$ cat config.mk
export PLATFORM = ihp-sg13g2
export DESIGN_NAME = im_loader
export DESIGN_NICKNAME = d
export VERILOG_FILES = /design/src/rtl/im_loader.sv
export SDC_FILE = /design/constraint.sdc
export NUM_CORES = 1
export LEC_CHECK = 0
export ABC_AREA = 0
export BUFFER_PORTS_ARGS = -buffer_cell sg13g2_buf_2
export CAP_MARGIN = 10
export CORE_AREA = 20 20 181 184
export CTS_CLUSTER_SIZE = 5
export DETAILED_ROUTE_END_ITERATION = 8
export DIE_AREA = 0 0 201 204
export GPL_TIMING_DRIVEN = 0
export SYNTH_ARGS = -nofsm -noshare
export SYNTH_HDL_FRONTEND = slang
export SYNTH_SLANG_ARGS = --single-unit
$ cat constraint.sdc
create_clock -name clk -period 2.2 [get_ports clk]
set_clock_uncertainty 0.2 [all_clocks]
set_input_delay 0 -clock clk [delete_from_list [all_inputs] [get_ports clk]]
set_output_delay 0 -clock clk [all_outputs]
set_load 0.02 [all_outputs]
$ cat src/rtl/im_loader.sv
// im_loader: boot-time loader that turns a UART byte stream into
// instruction-memory writes. The stream is a big-endian 32-bit word
// count N followed by N big-endian words. Words land at consecutive
// word-aligned addresses from BASE_ADDR. The CPU is held in reset until
// a load completes successfully.
module im_loader #(
  parameter logic [31:0] BASE_ADDR = 32'h00003000,
  parameter int          MAX_WORDS = 4096
) (
  input  logic        clk,
  input  logic        reset,
  input  logic [7:0]  byte_in,
  input  logic        byte_valid,
  input  logic        restart,
  output logic        ready,
  output logic        we,
  output logic [31:0] waddr,
  output logic [31:0] wdata,
  output logic        busy,
  output logic        done,
  output logic        err,
  output logic        cpu_hold
);

  // Word index and latched count are wide enough to hold MAX_WORDS
  // itself: the index reaches N after the last write, and N may equal
  // MAX_WORDS.
  localparam int IDX_W = $clog2(MAX_WORDS) + 1;

  localparam logic [1:0] ST_HDR  = 2'd0;
  localparam logic [1:0] ST_DATA = 2'd1;
  localparam logic [1:0] ST_DONE = 2'd2;
  localparam logic [1:0] ST_ERR  = 2'd3;

  logic [1:0]       state_q,    state_d;
  logic [1:0]       byte_cnt_q, byte_cnt_d;
  logic [31:0]      shift_q,    shift_d;
  logic [IDX_W-1:0] index_q,    index_d;
  logic [IDX_W-1:0] count_q,    count_d;
  logic             ready_q,    ready_d;
  logic             we_q,       we_d;
  logic [31:0]      waddr_q,    waddr_d;
  logic [31:0]      wdata_q,    wdata_d;
  logic             busy_q,     busy_d;
  logic             done_q,     done_d;
  logic             err_q,      err_d;
  logic             cpu_hold_q, cpu_hold_d;

  // Helper terms shared by the header and data paths.
  logic             accept;
  logic             last_byte;
  logic [31:0]      full_word;
  logic [IDX_W-1:0] index_inc;

  assign accept    = byte_valid && ready_q;
  assign last_byte = (byte_cnt_q == 2'd3);
  // The word completed by the byte arriving this cycle; the shift
  // register itself only catches up at the next edge.
  assign full_word = {shift_q[23:0], byte_in};
  assign index_inc = index_q + IDX_W'(1);

  // Next-state logic for the loader FSM and all registered outputs.
  always_comb begin
    // NOTE: every *_d gets a default before any branch so that no path
    // leaves a signal unassigned, which would infer a latch.
    state_d    = state_q;
    byte_cnt_d = byte_cnt_q;
    shift_d    = shift_q;
    index_d    = index_q;
    count_d    = count_q;
    ready_d    = ready_q;
    we_d       = 1'b0;
    waddr_d    = waddr_q;
    wdata_d    = wdata_q;
    busy_d     = busy_q;
    done_d     = done_q;
    err_d      = err_q;
    cpu_hold_d = cpu_hold_q;

    case (state_q)
      ST_HDR: begin
        if (accept) begin
          shift_d    = full_word;
          byte_cnt_d = byte_cnt_q + 2'd1;
          busy_d     = 1'b1;
          if (last_byte) begin
            if (full_word > 32'(MAX_WORDS)) begin
              state_d = ST_ERR;
              err_d   = 1'b1;
              busy_d  = 1'b0;
              ready_d = 1'b0;
            end else if (full_word == 32'd0) begin
              state_d    = ST_DONE;
              done_d     = 1'b1;
              busy_d     = 1'b0;
              cpu_hold_d = 1'b0;
              ready_d    = 1'b0;
            end else begin
              state_d = ST_DATA;
              index_d = '0;
              count_d = full_word[IDX_W-1:0];
            end
          end
        end
      end

      ST_DATA: begin
        if (accept) begin
          shift_d    = full_word;
          byte_cnt_d = byte_cnt_q + 2'd1;
          if (last_byte) begin
            we_d    = 1'b1;
            wdata_d = full_word;
            waddr_d = BASE_ADDR + 32'({index_q, 2'b00});
            index_d = index_inc;
            // The final write and done leave the registers together.
            if (index_inc == count_q) begin
              state_d    = ST_DONE;
              done_d     = 1'b1;
              busy_d     = 1'b0;
              cpu_hold_d = 1'b0;
              ready_d    = 1'b0;
            end
          end
        end
      end

      // DONE and ERR ignore bytes; only restart leaves them.
      default: begin
        if (restart) begin
          state_d    = ST_HDR;
          done_d     = 1'b0;
          err_d      = 1'b0;
          busy_d     = 1'b0;
          index_d    = '0;
          byte_cnt_d = 2'd0;
          cpu_hold_d = 1'b1;
          ready_d    = 1'b1;
        end
      end
    endcase
  end

  // State and output registers with synchronous reset.
  always_ff @(posedge clk) begin
    // NOTE: sequential state uses non-blocking assignments so every flop
    // samples pre-edge values regardless of statement order.
    if (reset) begin
      state_q    <= ST_HDR;
      byte_cnt_q <= 2'd0;
      shift_q    <= '0;
      index_q    <= '0;
      count_q    <= '0;
      ready_q    <= 1'b1;
      we_q       <= 1'b0;
      waddr_q    <= BASE_ADDR;
      wdata_q    <= '0;
      busy_q     <= 1'b0;
      done_q     <= 1'b0;
      err_q      <= 1'b0;
      cpu_hold_q <= 1'b1;
    end else begin
      state_q    <= state_d;
      byte_cnt_q <= byte_cnt_d;
      shift_q    <= shift_d;
      index_q    <= index_d;
      count_q    <= count_d;
      ready_q    <= ready_d;
      we_q       <= we_d;
      waddr_q    <= waddr_d;
      wdata_q    <= wdata_d;
      busy_q     <= busy_d;
      done_q     <= done_d;
      err_q      <= err_d;
      cpu_hold_q <= cpu_hold_d;
    end
  end

  assign ready    = ready_q;
  assign we       = we_q;
  assign waddr    = waddr_q;
  assign wdata    = wdata_q;
  assign busy     = busy_q;
  assign done     = done_q;
  assign err      = err_q;
  assign cpu_hold = cpu_hold_q;

endmodule

==> results of run 1 <==
layer usage:
layer   global-route usage (%)  up-vias  routed length, microns
Metal1                       -     2541                       -
Metal2                    18.0     2119                   11800
Metal3                    12.2       93                    9830
Metal4                       0        3                     516
Metal5                       0        -                      19
placed cells by master, fill, tap and decap left out, types with 2 or more instances in the layout:
cell type / count
or4_1: 3
a221oi_1: 11
or3_1: 2
xor2_1: 3
nor4_1: 10
mux2_1: 14
buf_4: 4
nand3_1: 10
nand2_1: 156
a22oi_1: 3
or2_1: 2
buf_2: 72
nand2b_1: 2
nand4_1: 11
and3_1: 5
buf_1: 78
inv_1: 23
buf_8: 7
nand3b_1: 2
xnor2_1: 15
tiehi: 106
dfrbpq_1: 106
nor3_1: 13
nor3_2: 3
nor2_1: 16
nor2b_1: 10
a21oi_1: 91
nor2_2: 3
tielo: 18
buf_16: 20
nor4_2: 4
dlygate4sd3_1: 14
o21ai_1: 11
nand2_2: 2
and2_1: 21
a21o_1: 3
stage by stage:
stage	utilization (%)	setup slack (ns)	area (sq um)	hold WS, ns	cells
floorplan	-	0.705	11000	-0.0942	745
global placement	45.5	0.399	11600	0.0199	807
detailed placement	46.4	0.0559	11800	0.0231	841
CTS	50.4	0.0370	12900	0.0749	878
global route	50.4	0.0281	12900	0.0659	878
finish	50.4	0.178	12900	0.0857	878
layout make-up:
cell class                 count  area [sq um]  area share [%]
buffer                        68           786            6.10
tie                          124           900            6.99
timing repair buffer         110          1040            8.11
multi-input combinational    429          4060            31.6
sequential                   106          5190            40.3
inverter                      18           103           0.804
clock inverter                 6          32.7           0.254
clock buffer                  17           749            5.82
kinds of logic after synthesis:
kind of cell,Yosys count
other,2
AOI/OAI and AO/OA,120
muxes,14
buffers and inverters,86
DFF,106
xor gates and xnor gates,18
and+or+nand+nor,277
flip-flops by register name (all words and copies together) (netlist names):
signal	flops
wdata	32
shift_q	24
waddr	14
count_q	13
index_q	13
byte_cnt_q	2
state_q	2
busy	1
cpu_hold	1
done	1
err	1
ready	1
we	1
report_power, final:
part,internal [mW],switching (mW),total [mW]
Combinational,0.0586,0.120,0.178
Clock,1.10,0.566,1.66
Sequential,2.62,0.0134,2.63
Total,3.78,0.699,4.48
worst register-to-register path: cells and delay by family (launching register included):
| kind | cells | stage delay, ns |
|---|---|---|
| flip-flops | 1 | 0.21 |
| buffers and inverters | 2 | 0.25 |
| AO/OA/AOI/OAI | 1 | 0.12 |
| AND/OR/NAND/NOR | 5 | 1.10 |
worst max-delay path by stage:
| stage | slack (ns) | cells after the start | endpoint |
|---|---|---|---|
| finish | 0.18 | 8 | busy |
| global route | 0.03 | 11 | waddr[15] |
| CTS | 0.04 | 12 | wdata[0] |
| detailed placement | 0.06 | 12 | wdata[0] |
| global placement | 0.40 | 7 | done |
| floorplan | 0.70 | 8 | count_q[5] |
timing repair:
action	CTS	global route
endpoints found under the hold margin	36	0
endpoints found under the setup margin	0	22
hold buffers	14	0
gates resized for setup	0	4
==> results.md, run 1 <==
- Max_cap viols: 0
- Post-synth top flop: dfrbpq_1
- Gr usage total: between 7 and 8%
- Vias in the first global route: approximately 4,900
- Post-CTS setup buffers: 0
- RSZ-0062 raised after global routing: false
- Tap Count: 0
- Synth area leaders: dfrbpq_1 (51%), nand2_1 (11%), a21oi_1 (8.1%), buf_1 (3.4%), mux2_1 (2.5%)
- Final Max Slew Viols: 0
- WHS Path Cells: 2
- DR vias: about 4,800
- Average size of a mapped cell: 16.3 sq um
- Initial Utilization: around two fifths
- Total grt overflow: 0
- Worst r2r dst: busy
- Cell with the most instances after synthesis: nand2_1
- Nature of the critical path startpoint: flip-flop
- Worst Max-Slew Pin Slew: slightly below 0.4 ns
- Final worst path period share: about nine tenths
- Buf/Inv on CP: 2
- Pwr Density: between 300 and 400 nW/um^2
- # nets final: a little under 900
- Final setup violation count: 0
- Synth Instances: between 600 and 700
- Die width: 201 microns
- Die area: around 40,000 sq um
- Worst-path clk slew: around 0.030 ns
- Netlist cell types: 39
- Fmax: just under 500 MHz
- Port Buffers: slightly above 60
- Status: finished, violations left
- Pwr Total: approximately 4.5 mW
- Synth top area share: about half
- Worst r2r src: index_q[5]
- DR WL/cell: approximately 25 microns
- Critical path type: flip-flop to flip-flop
- DRC violations left: 0
- Clock Latency Late Sink: ~0.31 ns
- # IOs: 82
- Compound-gate portion of the synthesized area: between 10% and 20%
- Worst Hold Launch: err
- Detailed placement HPWL: around 18,000 microns
- Family with the most delay on the worst path: simple AND/OR/NAND/NOR gates
- Fin crit period: roughly 2.0 ns
- Worst vdd ir: ~6.3 mV
- Detailed Routing Iterations Pass 1: 4
- CTS tree: done
- Critical-path top delay cell: nand4_1
- Reg-to-reg slack, setup: about 0.18 ns
- Critical Path Source: index_q[5]
- WP data required: around 2.2 ns
- CTS root buf: buf_8
- Commonest cells in the synthesized netlist: nand2_1 (157), dfrbpq_1 (106), a21oi_1 (91)
- Ant. Diodes: 0
- Sequential share of the synthesized area: approximately half
- Cell breakdown of the critical path: buf_16 > buf_1 > nand4_1 > nor4_2 > or4_1 > nand4_1 > and3_1 > a221oi_1
- Site row count: between 40 and 50
- H-tree levels: 4
- Cts bufs inserted: 17
- Syn. warnings: 1
- Vias per Instance: around 5.4
- Post-Syn Area: 10,200 sq um
- First-pass GRT wire length: 34,200 microns
- Mux contribution to synthesized area: about 2.5%
- Core area: 25,500 sq um
- Failing checks: fanout limit
- Routability Congestion: approximately 0.51
- Max-fanout violation count: 1
- Simple logic cell fraction of the synthesized area: a little under a quarter
- Static leakage: around 850 nW
- Yosys top cell by area: dfrbpq_1
- Share of cells above drive strength 1: a little over an eighth
- Crit path largest cell delay: 0.35 ns
- Crit path max fanout: 8
- Area growth, synth to finish: 26.7%
- Worst min path class: flip-flop to flip-flop
- CTS Buffer Depth: 2
- Slew headroom: between 80% and 90%
- Most frequent CP cell: nand4_1
- Hold Fails Final Rpt: 0
- Starting DRC count in detailed routing: 195
- Worst EP arrival: a little under 2 ns
- Initial antenna violation count: 0
- R2R cell count: 8
- Flip-flop and latch count after synthesis: roughly 110
- Routed WL: approximately 22,000 microns
- Largest family of logic cells by synthesized area: simple AND/OR/NAND/NOR gates
- Hold EP: err
- ANT nets after route: 0
- Setup TNS: 0 ns
- Largest net degree at the start of global routing: 17
- Filler instances: 1,519
- Xor-xnor portion of the synthesized cell area: 2.57%
- Crit end category: flip-flop
- Die Height: 204 microns
- Clock Sink Count: between 100 and 150
(Power assumes the default switching activity.)
==> inputs of run 2 (changes only) <==
- PLACE_DENSITY: default -> 0.6
==> run 2 against run 1 <==
Net effect:
- the flow still finishes with violations (fanout limit)
- combinational power about the same
- final area decreased by 0.39%
- critical path depth did not move
- power about the same
- flip-flop and latch count is the same
- register-to-register slack about the same
- clock power barely moved
- cell count down 0.34%
- non-clock buffer count decreased by 3
- critical path type unchanged
- largest cell class unchanged
==> results.md, run 2 (same netlist as run 1, synthesis figures left out) <==
- Static leakage: about 870 nW
- Clock Latency Late Sink: around 0.3 ns
- Fin crit period: a little over 2 ns
- Routed WL: 22,800 microns
- Final Max Slew Viols: 0
- WP data required: approximately 2.2 ns
- DP Cell Count: 841
- Crit path max fanout: 8
- Metal3 Resource Use GR: about an eighth
- Tap Count: 0
- Status: finished, violations left
- First-pass GRT wire length: between 30,000 and 40,000 microns
- Crit end category: flip-flop
- Starting DRC count in detailed routing: about 280
- Routability Congestion: between 0.5 and 0.6
- Critical path type: flip-flop to flip-flop
- Filler instances: 1,464
- Detailed Routing Iterations Pass 1: 4
- Reg-to-reg slack, setup: around 0.17 ns
- Grt peak-use layer: Metal2
- Failing checks: fanout limit
- Share of cells above drive strength 1: a little over an eighth
- Site row count: 42
- Setup TNS: 0 ns
- DRC violations left: 0
- Post-CTS setup buffers: 0
- Ant. Diodes: 0
- # nets final: slightly below 900
- Final setup violation count: 0
- Worst EP arrival: between 1.5 and 2 ns
- Slew headroom: 86.1%
- CTS root buf: buf_8
- Worst Hold Launch: err
- Hold Fails Final Rpt: 0
- ANT nets after route: 0
- Vias in the first global route: 5,042
- Finished Layout Cells: 875
- Area growth, synth to finish: 26.2%
- Commonest non-fill, non-tap cell in the layout: nand2_1
- Port Buffers: 62
- Worst vdd ir: just under 6 mV
- Initial Utilization: between 30% and 40%
- Detailed placement HPWL: roughly 18,000 microns
- # IOs: a little over 80
- Hold EP: err
- CTS Buffer Depth: 2
- Worst r2r src: index_q[5]
- Worst r2r dst: busy
- Clock Sink Count: ~110
- Number of flip-flops in the largest register: 32
- Core area: 25,500 sq um
- DR WL/cell: roughly 26 microns
- RSZ-0062 raised after global routing: false
- Die width: around 200 microns
- Worst-path clk slew: ~0.030 ns
- R2R cell count: 8
- Initial antenna violation count: 0
- Pwr Density: 349 nW/um^2
- Largest net degree at the start of global routing: 17
- DR vias: between 4,000 and 5,000
- Max_cap viols: 0
- H-tree levels: 4
- Die Height: slightly above 200 microns
- Metal4 Use GR: less than 1%
- Final worst path period share: between 90% and 100%
- Gr usage total: between 7 and 8%
- Max-fanout violation count: 1
- Nature of the critical path startpoint: flip-flop
- CTS tree: done
- Cts bufs inserted: 17
- Total grt overflow: 0
- Commonest non-fill, non-tap cells in the layout: nand2_1 (157), dfrbpq_1 (106), tiehi (106), a21oi_1 (91), buf_1 (77)
- Worst Max-Slew Pin Slew: about 0.35 ns
- Fmax: between 400 and 500 MHz
- Metal2 GRT Util: 18.1%
- Die area: 41,000 sq um
- Vias per Instance: about 5.5
- WHS Path Cells: 2
- Worst min path class: flip-flop to flip-flop
run 2: repair_timing:
item                                    CTS  global route
hold buffers                             11             0
endpoints found under the setup margin    0            17
endpoints found under the hold margin    38             0
resized for setup                         0             4
run 2: worst max-delay path: stages (launching register included):
cell      delay (ns)
dfrbpq_1        0.21
buf_16          0.09
buf_1           0.17
nand4_1         0.19
nor4_2          0.26
or4_1           0.15
nand4_1         0.31
and3_1          0.17
a221oi_1        0.13
run 2: where the power goes:
group	total, mW	internal (mW)	switching (mW)
Combinational	0.177	0.0557	0.121
Sequential	2.64	2.62	0.0146
Clock	1.66	1.10	0.567
Total	4.48	3.77	0.702
run 2: layout make-up:
class,instances,area [sq um],share of cell area [%]
Inverter,18,103,0.807
Timing Repair Buffer,107,996,7.77
Sequential cell,106,5190,40.5
Clock inverter,6,32.7,0.255
Clock buffer,17,749,5.85
Multi-Input combinational cell,429,4060,31.7
Tie cell,124,900,7.02
Buffer,68,786,6.13
run 2: how the worst max path moves through the flow:
stage | startpoint | cells after the start | endpoint
final | index_q[5] | 8 | busy
after global routing | state_q[1] | 12 | wdata[19]
after CTS | state_q[1] | 11 | waddr[15]
after detailed placement | state_q[1] | 12 | wdata[29]
after global placement | shift_q[8] | 7 | done
after floorplan | shift_q[2] | 8 | count_q[5]
run 2: per-stage QoR:
| stage | hold slack [ns] | utilization [%] | setup slack (ns) | instance area (sq um) | power, mW |
|---|---|---|---|---|---|
| 2_1_floorplan | -0.0942 | - | 0.705 | 11000 | 2.76 |
| 3_3_place_gp | 0.00937 | 45.5 | 0.389 | 11600 | 2.81 |
| 3_5_place_dp | 0.0203 | 46.4 | 0.0596 | 11800 | 2.82 |
| 4_1_cts | 0.0725 | 50.2 | 0.0250 | 12800 | 4.51 |
| 5_1_grt | 0.0865 | 50.2 | 0.0429 | 12800 | 4.61 |
| 6_report | 0.0834 | 50.2 | 0.170 | 12800 | 4.48 |
run 2: routing by layer:
layer / wire length (microns) / vias up
Metal5: 0 / -
Metal4: 872 / 0
Metal3: 10400 / 116
Metal2: 11500 / 2150
Metal1: - / 2539
==> inputs of run 3 (changes only) <==
- BUFFER_PORTS_ARGS: -buffer_cell sg13g2_buf_2 -> default
- DONT_BUFFER_PORTS: default -> 1
- GPL_TIMING_DRIVEN: 0 -> default
- PLACE_DENSITY: 0.6 -> 0.56
==> run 3 against run 2 <==
Net effect:
- worst hold slack got worse by 0.0031 ns
- the flow still finishes with violations (fanout limit)
- clock power hardly changed
- critical path depth stayed put
- clock-buffer cell count unchanged
- largest cell class unchanged
- sequential share of layout area increased by 4.0 points
- first-iteration DRC count down 29%
- largest power group unchanged
- setup slack got worse by 0.032 ns
==> results.md, run 3 (same netlist as run 1, synthesis figures left out) <==
- WP data required: ~2.2 ns
- Final Max Slew Viols: 0
- Ant. Diodes: 0
- # IOs: just over 80
- Post-CTS setup buffers: 0
- Gr usage total: under 10%
- Vias in the first global route: roughly 4,400
- RSZ-0062 raised after global routing: false
- Detailed Routing Iterations Pass 1: 4
- Port Buffers: 0
- Hold Fails Final Rpt: 0
- Initial Utilization: between 30% and 40%
- Fin crit period: approximately 2.1 ns
- DR WL/cell: 27.9 microns
- Clock Latency Late Sink: 0.30 ns
- # nets final: slightly below 800
- Clock Sink Count: around 110
- H-tree levels: 4
- Largest net degree at the start of global routing: 85
- Die Height: 204 microns
- Vias per Instance: roughly 5.7
- Setup TNS: 0 ns
- Failing checks: fanout limit
- Die area: between 40,000 and 50,000 sq um
- Cts bufs inserted: 17
- Slew headroom: between 80% and 90%
- Number of flip-flops in the largest register: 32
- First-pass GRT wire length: 31,600 microns
- ANT nets after route: 0
- Max_cap viols: 0
- Final worst path period share: a little over nine tenths
- Status: finished, violations left
- Area growth, synth to finish: 14.8%
- Crit path largest cell delay: about 0.39 ns
- Critical-path top delay cell: dlygate4sd3_1
- Commonest non-fill, non-tap cells in the layout: nand2_1 (156), dfrbpq_1 (106), tiehi (106), a21oi_1 (91), buf_1 (44)
- Cell breakdown of the critical path: nand3b_1 > nor2_1 > nand2_2 > buf_2 > buf_1 > nand2_1 > a21oi_1 > dlygate4sd3_1
- Pwr Density: roughly 380 nW/um^2
- Final setup violation count: 0
- Worst Max-Slew Pin Slew: between 0.4 and 0.5 ns
- Worst EP arrival: 2.04 ns
- Final Worst Setup Slack: between 0.1 and 0.15 ns
- Site row count: 42
- Routability Congestion: just over 0.5
- CTS root buf: buf_8
- CTS Buffer Depth: 2
- Crit path max fanout: 8
- Detailed placement HPWL: 16,000 microns
- Initial antenna violation count: 0
- Worst vdd ir: about 14 mV
- Starting DRC count in detailed routing: just under 200
- Critical path type: flip-flop to flip-flop
- CTS tree: done
- Total grt overflow: 0
- Worst min path class: input port to flip-flop
- Routed WL: roughly 21,000 microns
- Static leakage: roughly 910 nW
- Tap Count: 0
- Crit end category: flip-flop
- Worst-path clk slew: roughly 0.03 ns
- Core area: 25,500 sq um
- Filler instances: between 1,500 and 2,000
- Place WS: approximately 0.34 ns
- Commonest non-fill, non-tap cell in the layout: nand2_1
- Max-fanout violation count: 1
- Share of cells above drive strength 1: under 10%
- DR vias: 4,383
- Fmax: roughly 490 MHz
- Die width: ~200 microns
- DRC violations left: 0
- Nature of the critical path startpoint: flip-flop
==> run 3: cell types whose count changed in the layout (fill, tap and decap cells not counted) <==
cell           change
buf_2             -69
buf_4              -4
buf_1             -33
nand2_2            +1
buf_8              -6
nand2_1            -1
buf_16             -4
dlygate4sd3_1      +5
==> run 3: final timing paths <==
path                       from       endpoint  slack, ns  cells past startpoint
setup / recovery          ready       wdata[7]       0.14                      8
hold reg to reg   byte_cnt_q[1]  byte_cnt_q[1]       0.11                      2
hold / removal            reset     shift_q[0]       0.08                      3
setup reg to reg          ready       wdata[7]       0.14                      8
==> run 3: per-layer routing <==
layer | wire [microns] | track usage (%) | up-vias
Metal2 | 11100 | 16.3 | 2001
Metal1 | - | - | 2321
Metal4 | 262 | 0 | 0
Metal5 | 0 | 0 | -
Metal3 | 9990 | 11.6 | 61
==> run 3: cell type report <==
cell class	instances	area, sq um	area share [%]
Timing Repair Buffer	64	617	5.29
Multi-Input combinational cell	429	4060	34.8
Sequential cell	106	5190	44.5
Inverter	18	103	0.887
Clock buffer	17	749	6.43
Clock inverter	6	32.7	0.280
Tie cell	124	900	7.72
==> run 3: critical path: cells and delay by family, from the launching register on <==
family / cells / cell delay, ns
buffers and inverters: 3 / 0.74
AO/OA/AOI/OAI: 1 / 0.07
AND/OR/NAND/NOR: 4 / 0.67
flip-flops: 1 / 0.27
==> run 3: metrics by stage <==
| stage | area [sq um] | util [%] | cells | total power, mW | hold WS (ns) |
|---|---|---|---|---|---|
| finish | 11700 | 45.7 | 764 | 4.46 | 0.0803 |
| global route | 11700 | 45.7 | 764 | 4.58 | 0.0888 |
| CTS | 11500 | 45.2 | 749 | 4.48 | 0.0985 |
| detailed placement | 10500 | 41.1 | 710 | 2.77 | -0.0842 |
| global placement | 10500 | 41.1 | 710 | 2.76 | -0.0849 |
| floorplan | 11000 | - | 745 | 2.76 | -0.0942 |
==> run 3: what timing repair did <==
item / 4_1_cts / 5_1_grt
hold endpoints to repair: 106 / 0
gates resized for setup: 0 / 1
hold buffers: 16 / 0
endpoints found under the setup margin: 0 / 1
==> run 3: power breakdown <==
group          switching, mW  internal (mW)  total, mW
Sequential            0.0173           2.62       2.64
Clock                  0.568           1.10       1.67
Combinational          0.112         0.0424      0.155
